### src/rtl/fetch_queue_unit.sv
// fetch_queue_unit: owns the PC, issues fetches to the 1-cycle-latency
// instruction ROM and buffers returned words with their PCs for decode.
// Ports:
//   clock, reset            - clock, async active-low reset
//   imem_addr/imem_req      - fetch request to inst_rom
//   imem_data               - ROM word, valid the cycle after imem_req
//   redirect_valid/_target  - branch/jump redirect, kills younger work
//   id_ready                - decode accepts the head entry
//   id_valid/id_instr/id_pc - queue head presented to decode
//   id_pc_next              - id_pc + PC_INC
//   misaligned              - pulse: last redirect target not word aligned
//   fetch_count             - saturating count of entries handed to decode
module fetch_queue_unit #(
   parameter int unsigned        ADDR_W   = 32,
   parameter logic [ADDR_W-1:0]  RESET_PC = 'h0040_0000,
   parameter int unsigned        PC_INC   = 4,
   parameter int unsigned        QDEPTH   = 4,
   parameter int unsigned        PERF_W   = 16
) (
   input  logic              clock,
   input  logic              reset,
   output logic [ADDR_W-1:0] imem_addr,
   output logic              imem_req,
   input  logic [31:0]       imem_data,
   input  logic              redirect_valid,
   input  logic [ADDR_W-1:0] redirect_target,
   input  logic              id_ready,
   output logic              id_valid,
   output logic [31:0]       id_instr,
   output logic [ADDR_W-1:0] id_pc,
   output logic [ADDR_W-1:0] id_pc_next,
   output logic              misaligned,
   output logic [PERF_W-1:0] fetch_count
);

   localparam int unsigned PW = $clog2(QDEPTH);
   localparam int unsigned CW = PW + 1;
   localparam logic [ADDR_W-1:0] INC = ADDR_W'(PC_INC);

   logic [ADDR_W-1:0] pc_q, pc_d;
   logic [ADDR_W-1:0] ret_pc_q, ret_pc_d;
   logic              inflight_q, inflight_d;
   logic              mis_q, mis_d;
   logic [PW-1:0]     rd_q, rd_d;
   logic [PW-1:0]     wr_q, wr_d;
   logic [CW-1:0]     cnt_q, cnt_d;
   logic [PERF_W-1:0] fcnt_q, fcnt_d;

   logic [31:0]       instr_mem_q [QDEPTH];
   logic [ADDR_W-1:0] pc_mem_q    [QDEPTH];

   logic              head_valid;
   logic              pop;
   logic              push;
   logic              issue;
   logic [CW:0]       demand;
   logic [ADDR_W-1:0] redir_pc;

   assign head_valid = (cnt_q != '0);
   assign pop        = head_valid && id_ready;
   assign redir_pc   = {redirect_target[ADDR_W-1:2], 2'b00};

   // Entries already owed to the queue after this cycle's pop; a new
   // fetch is only allowed when its return is guaranteed a slot.
   assign demand = {1'b0, cnt_q}
                 + {{CW{1'b0}}, inflight_q}
                 - {{CW{1'b0}}, pop};

   // Gated by reset so no request escapes while the core is held.
   assign issue = reset &&
                  (redirect_valid || (demand < (CW+1)'(QDEPTH)));

   // With a 1-cycle ROM, the only stale return a redirect can meet is
   // the one landing in the redirect cycle itself, so it is dropped here.
   assign push = inflight_q && !redirect_valid;

   assign imem_req  = issue;
   assign imem_addr = redirect_valid ? redir_pc : pc_q;

   always_comb begin
      pc_d       = pc_q;
      inflight_d = issue;
      ret_pc_d   = imem_addr;
      mis_d      = redirect_valid && (redirect_target[1:0] != 2'b00);
      rd_d       = rd_q;
      wr_d       = wr_q;
      cnt_d      = cnt_q;
      fcnt_d     = fcnt_q;

      if (redirect_valid) begin
         pc_d = redir_pc + INC;
      end else if (issue) begin
         pc_d = pc_q + INC;
      end

      if (redirect_valid) begin
         rd_d  = '0;
         wr_d  = '0;
         cnt_d = '0;
      end else begin
         if (pop) rd_d = rd_q + PW'(1);
         if (push) wr_d = wr_q + PW'(1);
         cnt_d = cnt_q + CW'(push) - CW'(pop);
      end

      if (pop && (fcnt_q != '1)) begin
         fcnt_d = fcnt_q + PERF_W'(1);
      end
   end

   always_ff @(posedge clock or negedge reset) begin
      if (!reset) begin
         pc_q       <= RESET_PC;
         ret_pc_q   <= '0;
         inflight_q <= 1'b0;
         mis_q      <= 1'b0;
         rd_q       <= '0;
         wr_q       <= '0;
         cnt_q      <= '0;
         fcnt_q     <= '0;
      end else begin
         pc_q       <= pc_d;
         ret_pc_q   <= ret_pc_d;
         inflight_q <= inflight_d;
         mis_q      <= mis_d;
         rd_q       <= rd_d;
         wr_q       <= wr_d;
         cnt_q      <= cnt_d;
         fcnt_q     <= fcnt_d;
      end
   end

   // Storage needs no reset: entries are only visible through cnt_q.
   always_ff @(posedge clock) begin
      if (push) begin
         instr_mem_q[wr_q] <= imem_data;
         pc_mem_q[wr_q]    <= ret_pc_q;
      end
   end

   assign id_valid    = head_valid;
   assign id_instr    = head_valid ? instr_mem_q[rd_q] : '0;
   assign id_pc       = head_valid ? pc_mem_q[rd_q] : '0;
   assign id_pc_next  = head_valid ? (pc_mem_q[rd_q] + INC) : '0;
   assign misaligned  = mis_q;
   assign fetch_count = fcnt_q;

endmodule
### config.mk
export PLATFORM = ihp-sg13g2
export DESIGN_NAME = fetch_queue_unit
export DESIGN_NICKNAME = d
export VERILOG_FILES = /design/src/rtl/fetch_queue_unit.sv
export SDC_FILE = /design/constraint.sdc
export NUM_CORES = 1
export LEC_CHECK = 0
export BUFFER_PORTS_ARGS = -buffer_cell sg13g2_buf_1
export CAP_MARGIN = 20
export CORE_MARGIN = 35
export CORE_UTILIZATION = 59
export CTS_BUF_LIST = sg13g2_buf_8
export CTS_CLUSTER_SIZE = 6
export DETAILED_ROUTE_END_ITERATION = 7
export PLACE_DENSITY = 0.84
export SETUP_SLACK_MARGIN = 0.5
export SYNTH_ARGS = -nofsm -noshare
export SYNTH_HDL_FRONTEND = slang
export SYNTH_SLANG_ARGS = --single-unit
export TNS_END_PERCENT = 5
### constraint.sdc
create_clock -name clock -period 1.7 [get_ports clock]
set_input_delay 0.17 -clock clock [delete_from_list [all_inputs] [get_ports clock]]
set_output_delay 0.17 -clock clock [all_outputs]
set_load 0.01 [all_outputs]
==> results.sh, run 1 <==
export IMPL_setup_tns_ns=-6.560
export IMPL_holdPathEnd="misaligned"
export IMPL_grt_overflow=0
export IMPL_hold_violations=0
export IMPL_ios=215
export IMPL_r2r_slack_ns=0.16
export IMPL_drt_total_wl_mm=62.01
export IMPL_die_area_sq_um=85300
export IMPL_p_total_w=0.02424
export IMPL_holdBufCountCts=0
export IMPL_regArea_sq_um=16340
export IMPL_fin_crit_sh_pct=123.5
export IMPL_path_max_fanout=7
export IMPL_status="complete, but fails checks"
export IMPL_slew_viol_final=0
export IMPL_synth_cell_types=37
export IMPL_ys_seq_area_share_pct=56.07
export IMPL_multi_input_area_sq_um=12340
export IMPL_antenna_found_initial=0
export IMPL_drt_first_pass_iters=4
export IMPL_grtUsageTotal_pct=9.119
export IMPL_drtIter0Drc=541
export IMPL_dp_cells=1810
export IMPL_clk_latency_ns=0.30
export IMPL_final_common_cell="dfrbpq_1"
export IMPL_wl_per_cell_um=32.65
export IMPL_synthFlopType="dfrbpq_1"
export IMPL_max_freq_mhz=476.3
export IMPL_netlist_area_sq_um=29090
export IMPL_first_global_vias=12110
export IMPL_die_width_um=292.1
export IMPL_start_util_pct=59.84
export IMPL_powerDensity_nw_per_um2=653.5
export IMPL_final_nets=1962
export IMPL_final_core_util_pct=76.28
export IMPL_reg2regPathDepth=8
export IMPL_stdcell_count=1899
export IMPL_core_area_sq_um=48620
export IMPL_drive_gt1_share_pct=19.64
export IMPL_grt_pass1_wl_mm=91.09
export IMPL_cts_max_path_buffers=3
export IMPL_place_gp_congestion=0.5530
export IMPL_setup_viol=31
export IMPL_fp_dieH_um=292.1
export IMPL_startpoint="rd_q[0]"
export IMPL_ys_seq_elements=333
export IMPL_worstPathArrival_ns=1.93
export IMPL_num_tap_cells=0
export IMPL_vias=11350
export IMPL_r2r_end="pc_q[28]"
export IMPL_num_rows=58
export IMPL_hold_depth=3
export IMPL_numClockSinks=333
export IMPL_cts_htree_levels=3
export IMPL_ant_nets=0
export IMPL_setup_ws_ns=-0.3995
export IMPL_violations="negative setup slack"
export IMPL_timing_hold_worst_class="in2reg"
export IMPL_irDropWorstVdd_v=0.01110
export IMPL_portBuffers=208
export IMPL_grt_max_degree=9
export IMPL_start_kind="register"
export IMPL_fin_skew_ns=0.006652
export IMPL_n_fill_cell=1735
export IMPL_viasPerCell=5.976
export IMPL_cts_buffers_inserted=65
export IMPL_finalCriticalPeriod_ns=2.100
export IMPL_max_slew_margin_pct=85.45
export IMPL_tightest_slew_ns=0.3649
export IMPL_timing_rr_start="pc_q[8]"
export IMPL_drv_fanout=0
export IMPL_maxCapViolations=0
export IMPL_route_detailed_drc=0
export IMPL_end_kind="primary output"
export IMPL_crit_required_ns=1.53
export IMPL_syn2layout_area_growth_pct=27.46
export IMPL_rsz0062_at_grt="yes"
export IMPL_syn_avg_cell_area_sq_um=23.79
export IMPL_hpwl_mm=47.12
export IMPL_cts_tree="done"
export IMPL_crit_type="reg2out"
export IMPL_cts_root_buf="buf_8"
export IMPL_clk_pin_slew_ns=0.03
export IMPL_final_cell_mix="dfrbpq_1, mux2_1, buf_1, tiehi, buf_8"
export IMPL_min_from="redirect_target[1]"
export IMPL_diodes=0
export IMPL_synth_cells=1223
export IMPL_leakagePower_nw=1046
export IMPL_yosysWarnings=1
-- final cells by class --
cell class / count / area share [%]
Clock buffer: 66 / 4.198
Timing Repair Buffer: 446 / 13.11
Sequential cell: 333 / 44.07
Tie cell: 254 / 4.971
Inverter: 15 / 0.2789
Clock inverter: 6 / 0.08807
Multi-Input combinational cell: 779 / 33.28
-- stage by stage --
| step | area [sq um] | setup WS, ns | hold slack [ns] |
|---|---|---|---|
| 3_3_place_gp | 33680 | -0.1087 | 0.2734 |
| 3_5_place_dp | 33680 | -0.1547 | 0.2783 |
| 4_1_cts | 36360 | -0.3311 | 0.04962 |
| 2_1_floorplan | 31040 | 0.1724 | 0.2620 |
| 6_report | 37080 | -0.3995 | 0.07696 |
| 5_1_grt | 37080 | -0.5267 | 0.04779 |
-- per-layer routing --
| layer | GRT usage (%) | wire (um) |
|---|---|---|
| Metal5 | 0 | 13 |
| Metal4 | 0.06446 | 1336 |
| Metal3 | 14.59 | 27090 |
| Metal2 | 22.60 | 33560 |
-- critical path, stage by stage, from the launching register on --
cell and delay (ns):
dfrbpq_2 0.20, buf_16 0.09, buf_16 0.08, mux4_1 0.23
buf_1 0.09, and2_2 0.13, buf_8 0.08, and4_1 0.16
buf_1 0.09, nand4_1 0.12, xor2_1 0.13, nor2_1 0.09
buf_2 0.13
-- power by group --
part,internal [W],total (W),switching (W)
Combinational,0.00293,0.00514,0.00220
Sequential,0.0134,0.0142,0.000873
Clock,0.00286,0.00486,0.00200
-- cells in the mapped netlist, drive strengths merged (8+ instances only) --
master | count | area share [%]
xnor2 | 36 | 1.8
a21o | 10 | 0.44
xor2 | 30 | 1.5
nand2b | 9 | 0.28
mux4 | 62 | 8.1
nor2 | 62 | 1.6
and2 | 74 | 2.3
nor2b | 8 | 0.25
nor3 | 20 | 0.65
mux2 | 280 | 17
and3 | 8 | 0.35
o21ai | 15 | 0.47
a21oi | 20 | 0.64
nand2 | 55 | 1.4
buf | 94 | 2.9
inv | 15 | 0.28
dfrbpq | 333 | 56
nand3 | 26 | 0.81
nand4 | 16 | 0.60
nor4 | 21 | 0.94
-- flip-flops by register name, summed over array words and instances, names as in the netlist --
| register | flops |
|---|---|
| ret_pc_q | 30 |
| inflight_q | 1 |
| wr_q | 2 |
| rd_q | 2 |
| fetch_count | 16 |
| cnt_q | 3 |
| instr_mem_q | 128 |
| pc_q | 30 |
| pc_mem_q | 120 |
| misaligned | 1 |
-- how the worst max path moves through the flow --
stage                           endpoint  cells past startpoint
final                     id_pc_next[20]                     12
after global routing      id_pc_next[20]                     12
after CTS                 id_pc_next[30]                     11
after floorplan           id_pc_next[21]                      9
after global placement      id_instr[19]                      7
after detailed placement    id_instr[19]                      7
-- timing repair --
action | 4_1_cts | 5_1_grt
setup buffers | 4 | 13
resized for setup | 218 | 104
endpoints found under the setup margin | 363 | 322
pin swaps | 85 | 95
-- kinds of logic after synthesis --
group / synth area share (%)
compound gates: 1.920
xor+xnor: 3.293
buf+inv: 3.212
flops: 56.07
mux: 25.58
other cells: 0.04989
simple gates: 9.872
Note: power is estimated with default switching activity, not from simulation.
==> inputs of run 2 (changes only) <==
Settings changed: BUFFER_PORTS_ARGS -buffer_cell sg13g2_buf_1 to unset, CORE_UTILIZATION 59 to 63, DONT_BUFFER_PORTS set to 1, MAX_ROUTING_LAYER set to Metal4, PLACE_DENSITY 0.84 to 0.83.
==> results.sh, run 2 (same netlist as run 1, synthesis figures left out) <==
export IMPL_final_nets=1741
export IMPL_hpwl_mm=44.89
export IMPL_cts_max_path_buffers=3
export IMPL_dr_wl_metal3_mm=28.81
export IMPL_status="complete, but fails checks"
export IMPL_drv_fanout=1
export IMPL_maxCapViolations=0
export IMPL_place_gp_congestion=0.6997
export IMPL_drtIter0Drc=472
export IMPL_portBuffers=0
export IMPL_syn2layout_area_growth_pct=22.28
export IMPL_viasPerCell=6.297
export IMPL_slew_viol_final=0
export IMPL_fin_crit_sh_pct=118.2
export IMPL_path_max_fanout=6
export IMPL_worstPathArrival_ns=1.84
export IMPL_hold_violations=4
export IMPL_finalCriticalPeriod_ns=2.009
export IMPL_ant_nets=0
export IMPL_num_rows=56
export IMPL_irDropWorstVdd_v=0.008316
export IMPL_powerDensity_nw_per_um2=671.0
export IMPL_cts_buffers_inserted=65
export IMPL_drt_total_wl_mm=61.46
export IMPL_antenna_found_initial=0
export IMPL_final_common_cell="dfrbpq_1"
export IMPL_setup_tns_ns=-5.789
export IMPL_regArea_sq_um=16350
export IMPL_diodes=0
export IMPL_drive_gt1_share_pct=20.38
export IMPL_clk_latency_ns=0.30
export IMPL_cts_tree="done"
export IMPL_grt_pass1_wl_mm=88.32
export IMPL_rsz0062_at_grt="yes"
export IMPL_multi_input_area_sq_um=12420
export IMPL_violations="negative hold slack, max-fanout violations, negative setup slack"
export IMPL_num_tap_cells=0
export IMPL_final_cell_mix="dfrbpq_1, mux2_1, tiehi, buf_8, buf_1"
export IMPL_cts_root_buf="buf_8"
export IMPL_top_regs="instr_mem_q (128), pc_mem_q (120)"
export IMPL_core_area_sq_um=45420
export IMPL_fp_dieH_um=284.9
export IMPL_clk_pin_slew_ns=0.04
export IMPL_fin_skew_ns=0.008773
export IMPL_n_fill_cell=1564
export IMPL_crit_type="reg2out"
export IMPL_setup_ws_ns=-0.3088
export IMPL_die_area_sq_um=81170
export IMPL_setup_viol=25
export IMPL_largest_register_ffs=128
export IMPL_drt_first_pass_iters=5
export IMPL_first_global_vias=11190
export IMPL_topRoutingLayerUsed="Metal4"
export IMPL_leakagePower_nw=922.8
export IMPL_timing_hold_worst_class="in2async"
export IMPL_end_kind="primary output"
export IMPL_ios=215
export IMPL_wl_per_cell_um=36.63
export IMPL_grt_max_degree=84
export IMPL_final_core_util_pct=78.33
export IMPL_max_slew_margin_pct=83.76
export IMPL_start_kind="register"
export IMPL_numClockSinks=333
export IMPL_die_width_um=284.9
export IMPL_route_detailed_drc=0
export IMPL_wl_metal4_mm=1.252
export IMPL_max_freq_mhz=497.8
export IMPL_start_util_pct=64.06
export IMPL_vias=10570
export IMPL_grtUsageTotal_pct=12.92
export IMPL_tightest_slew_ns=0.4073
export IMPL_cts_htree_levels=3
export IMPL_regMostFlops="instr_mem_q"
export IMPL_grt_overflow=0
export IMPL_wl_metal2_mm=31.40
export IMPL_crit_required_ns=1.53
export IMPL_fin_hold_ws_ns=-0.01336
## run 2: cell types whose count changed in the layout (fill, tap and decap cells not counted), sizes merged
| cell | delta |
|---|---|
| buf | -263 |
| dlygate4sd3 | +42 |
## run 2: critical path: stages, from the launching register on
cell and delay, ns:
dfrbpq_2 0.25, buf_8 0.12, mux4_1 0.21, nand3_1 0.15, buf_2 0.13, buf_1 0.08, buf_1 0.08, nor2_2 0.10
nand3_1 0.18, buf_1 0.11, a21o_1 0.14
## run 2: cell type report
class	count	share of cell area [%]
clock buffer	66	4.376
sequential	333	45.96
clock inverter	6	0.09180
timing repair buffer	225	9.150
tie	254	5.182
inverter	15	0.3315
multi-input combinational	779	34.91
## run 2: routing by layer
metal | vias to the layer above | global-route usage, %
Metal5 | - | -
Metal4 | 0 | 0.03659
Metal3 | 207 | 16.04
Metal2 | 5021 | 21.90
Metal1 | 5339 | -
## run 2: path summary, 6_finish.rpt
path	slack [ns]	from	depth (start not counted)	end
min in group clock	0.03	redirect_target[0]	2	misaligned
hold reg to reg	0.29	pc_q[5]	2	pc_q[5]
setup / recovery	-0.31	rd_q[0]	10	id_pc_next[10]
hold / removal	-0.01	reset	0	pc_q[15]
setup reg to reg	0.13	pc_q[8]	7	pc_q[28]
max in group asynchronous	1.08	reset	1	ret_pc_q[21]
## run 2: metrics by stage
step | setup WS [ns] | cells | area (sq um) | hold slack, ns | power [W]
final | -0.3088 | 1678 | 35570 | -0.01336 | 0.02387
after global routing | -0.4389 | 1678 | 35570 | 0.001355 | 0.02469
after CTS | -0.3238 | 1658 | 34740 | 0.00003184 | 0.02355
after detailed placement | -0.1063 | 1534 | 31490 | 0.2837 | 0.01829
after global placement | -0.1044 | 1534 | 31490 | 0.2772 | 0.01812
after floorplan | 0.1724 | 1475 | 31040 | 0.2620 | 0.01704
## run 2: power breakdown
group | total [W] | internal, W | switching (W)
registers | 0.0143 | 0.0134 | 0.000930
logic | 0.00469 | 0.00266 | 0.00203
clock network | 0.00488 | 0.00286 | 0.00202
total | 0.0239 | 0.0189 | 0.00498
## run 2: what timing repair did
action / CTS / global route
hold buffers: 36 / 6
resized for setup: 214 / 91
pin swaps: 87 / 92
setup buffers: 16 / 14
endpoints found under the setup margin: 373 / 275
hold endpoints to repair: 131 / 15
==> inputs of run 3 (changes only) <==
Settings changed: RECOVER_POWER set to 50.
==> results.sh, run 3 (same netlist as run 1, synthesis figures left out) <==
export IMPL_status="complete, but fails checks"
export IMPL_violations="negative hold slack, max-fanout violations, negative setup slack"
export IMPL_die_width_um=284.9
export IMPL_wl_per_cell_um=36.64
export IMPL_worstPathArrival_ns=1.84
export IMPL_dp_cells=1534
export IMPL_numClockSinks=333
export IMPL_end_kind="primary output"
export IMPL_max_slew_margin_pct=80.50
export IMPL_drtIter0Drc=502
export IMPL_clk_latency_ns=0.30
export IMPL_portBuffers=0
export IMPL_ant_nets=0
export IMPL_drive_gt1_share_pct=18.00
export IMPL_largest_register_ffs=128
export IMPL_cts_root_buf="buf_8"
export IMPL_viasPerCell=6.315
export IMPL_tightest_slew_ns=0.4889
export IMPL_top_regs="instr_mem_q (128), pc_mem_q (120)"
export IMPL_place_gp_congestion=0.6997
export IMPL_diodes=0
export IMPL_grtUsageTotal_pct=12.92
export IMPL_drv_fanout=1
export IMPL_leakagePower_nw=925.4
export IMPL_path_max_fanout=6
export IMPL_powerDensity_nw_per_um2=674.6
export IMPL_num_tap_cells=0
export IMPL_cts_htree_levels=3
export IMPL_ios=215
export IMPL_fp_dieH_um=284.9
export IMPL_syn2layout_area_growth_pct=21.48
export IMPL_fin_crit_sh_pct=118.3
export IMPL_final_nets=1741
export IMPL_maxCapViolations=0
export IMPL_max_freq_mhz=497.4
export IMPL_route_detailed_drc=0
export IMPL_hpwl_mm=44.89
export IMPL_clk_pin_slew_ns=0.04
export IMPL_cts_tree="done"
export IMPL_drt_total_wl_mm=61.49
export IMPL_vias=10600
export IMPL_setup_viol=24
export IMPL_first_global_vias=11190
export IMPL_antenna_found_initial=0
export IMPL_dp_slack_ns=-0.1063
export IMPL_irDropWorstVdd_v=0.008318
export IMPL_grt_overflow=0
export IMPL_cts_max_path_buffers=3
export IMPL_stdcell_count=1678
export IMPL_final_common_cell="dfrbpq_1"
export IMPL_core_area_sq_um=45420
export IMPL_setup_tns_ns=-5.832
export IMPL_grt_pass1_wl_mm=88.32
export IMPL_setup_ws_ns=-0.3105
export IMPL_crit_type="reg2out"
export IMPL_drt_first_pass_iters=5
export IMPL_rsz0062_at_grt="yes"
export IMPL_cts_buffers_inserted=65
export IMPL_fin_hold_ws_ns=-0.01452
export IMPL_slew_viol_final=0
export IMPL_num_rows=56
export IMPL_fin_skew_ns=0.01021
export IMPL_start_kind="register"
export IMPL_final_cell_mix="dfrbpq_1, mux2_1, tiehi, buf_8, buf_1"
export IMPL_die_area_sq_um=81170
export IMPL_finalCriticalPeriod_ns=2.010
export IMPL_start_util_pct=64.06
export IMPL_hold_violations=6
export IMPL_grt_max_degree=84
export IMPL_regMostFlops="instr_mem_q"
export IMPL_crit_required_ns=1.53
export IMPL_timing_hold_worst_class="in2async"
-- run 3: cell count changes in the layout (fill, tap and decap cells not counted), moves of 4 or more --
cell	previous run	this run
dfrbpq_2	21	4
buf_8	107	99
buf_1	67	81
dfrbpq_1	312	329
buf_4	20	16
-- run 3: timing repair --
item	4_1_cts	5_1_grt
hold buffers	36	6
hold endpoints to repair	131	15
setup buffers	16	14
endpoints found under the setup margin	373	275
pin swaps	87	92
resized for setup	214	91
-- run 3: worst max-delay path, stage by stage (launching register included) --
cell,delay [ns]
dfrbpq_2,0.25
buf_8,0.12
buf_16,0.08
buf_1,0.08
mux4_1,0.22
inv_1,0.09
nor4_2,0.22
nand3_1,0.20
or3_1,0.18
a21oi_2,0.11
-- run 3: where the power goes --
part           internal [W]  switching [W]
Combinational       0.00264        0.00203
Sequential           0.0134       0.000928
Clock               0.00286        0.00203
-- run 3: worst paths after layout --
path                                    start               to  slack, ns  cells past startpoint
setup / recovery                      rd_q[0]   id_pc_next[31]      -0.31                      9
hold / removal                          reset         pc_q[15]      -0.01                      0
setup reg to reg                   inflight_q  pc_mem_q[2][20]       0.01                      7
hold reg to reg                       pc_q[5]          pc_q[5]       0.29                      2
max in group asynchronous               reset     ret_pc_q[21]       1.08                      1
min in group clock         redirect_target[0]       misaligned       0.03                      2
-- run 3: metrics by stage --
step | utilization, % | area [sq um] | total power (W)
detailed placement | 69.34 | 31490 | 0.01829
floorplan | - | 31040 | 0.01704
finish | 77.82 | 35340 | 0.02384
global placement | 69.34 | 31490 | 0.01812
global route | 77.82 | 35340 | 0.02465
CTS | 76.50 | 34740 | 0.02355
-- run 3: metal layers --
layer | global-route usage [%] | vias to the layer above | share of wire, % | wire (um)
Metal3 | 16.04 | 209 | 47 | 28880
Metal1 | - | 5338 | - | -
Metal4 | 0.03659 | 0 | 1.9 | 1144
Metal5 | - | - | 0 | 0
Metal2 | 21.90 | 5049 | 51 | 31470
-- run 3: layout make-up --
cell class,instances,area (sq um)
clock inverter,6,32.66
inverter,15,112.5
sequential,333,16320
multi-input combinational,779,12390
clock buffer,66,1557
fill,1601,10080
timing repair buffer,225,3092
tie,254,1843
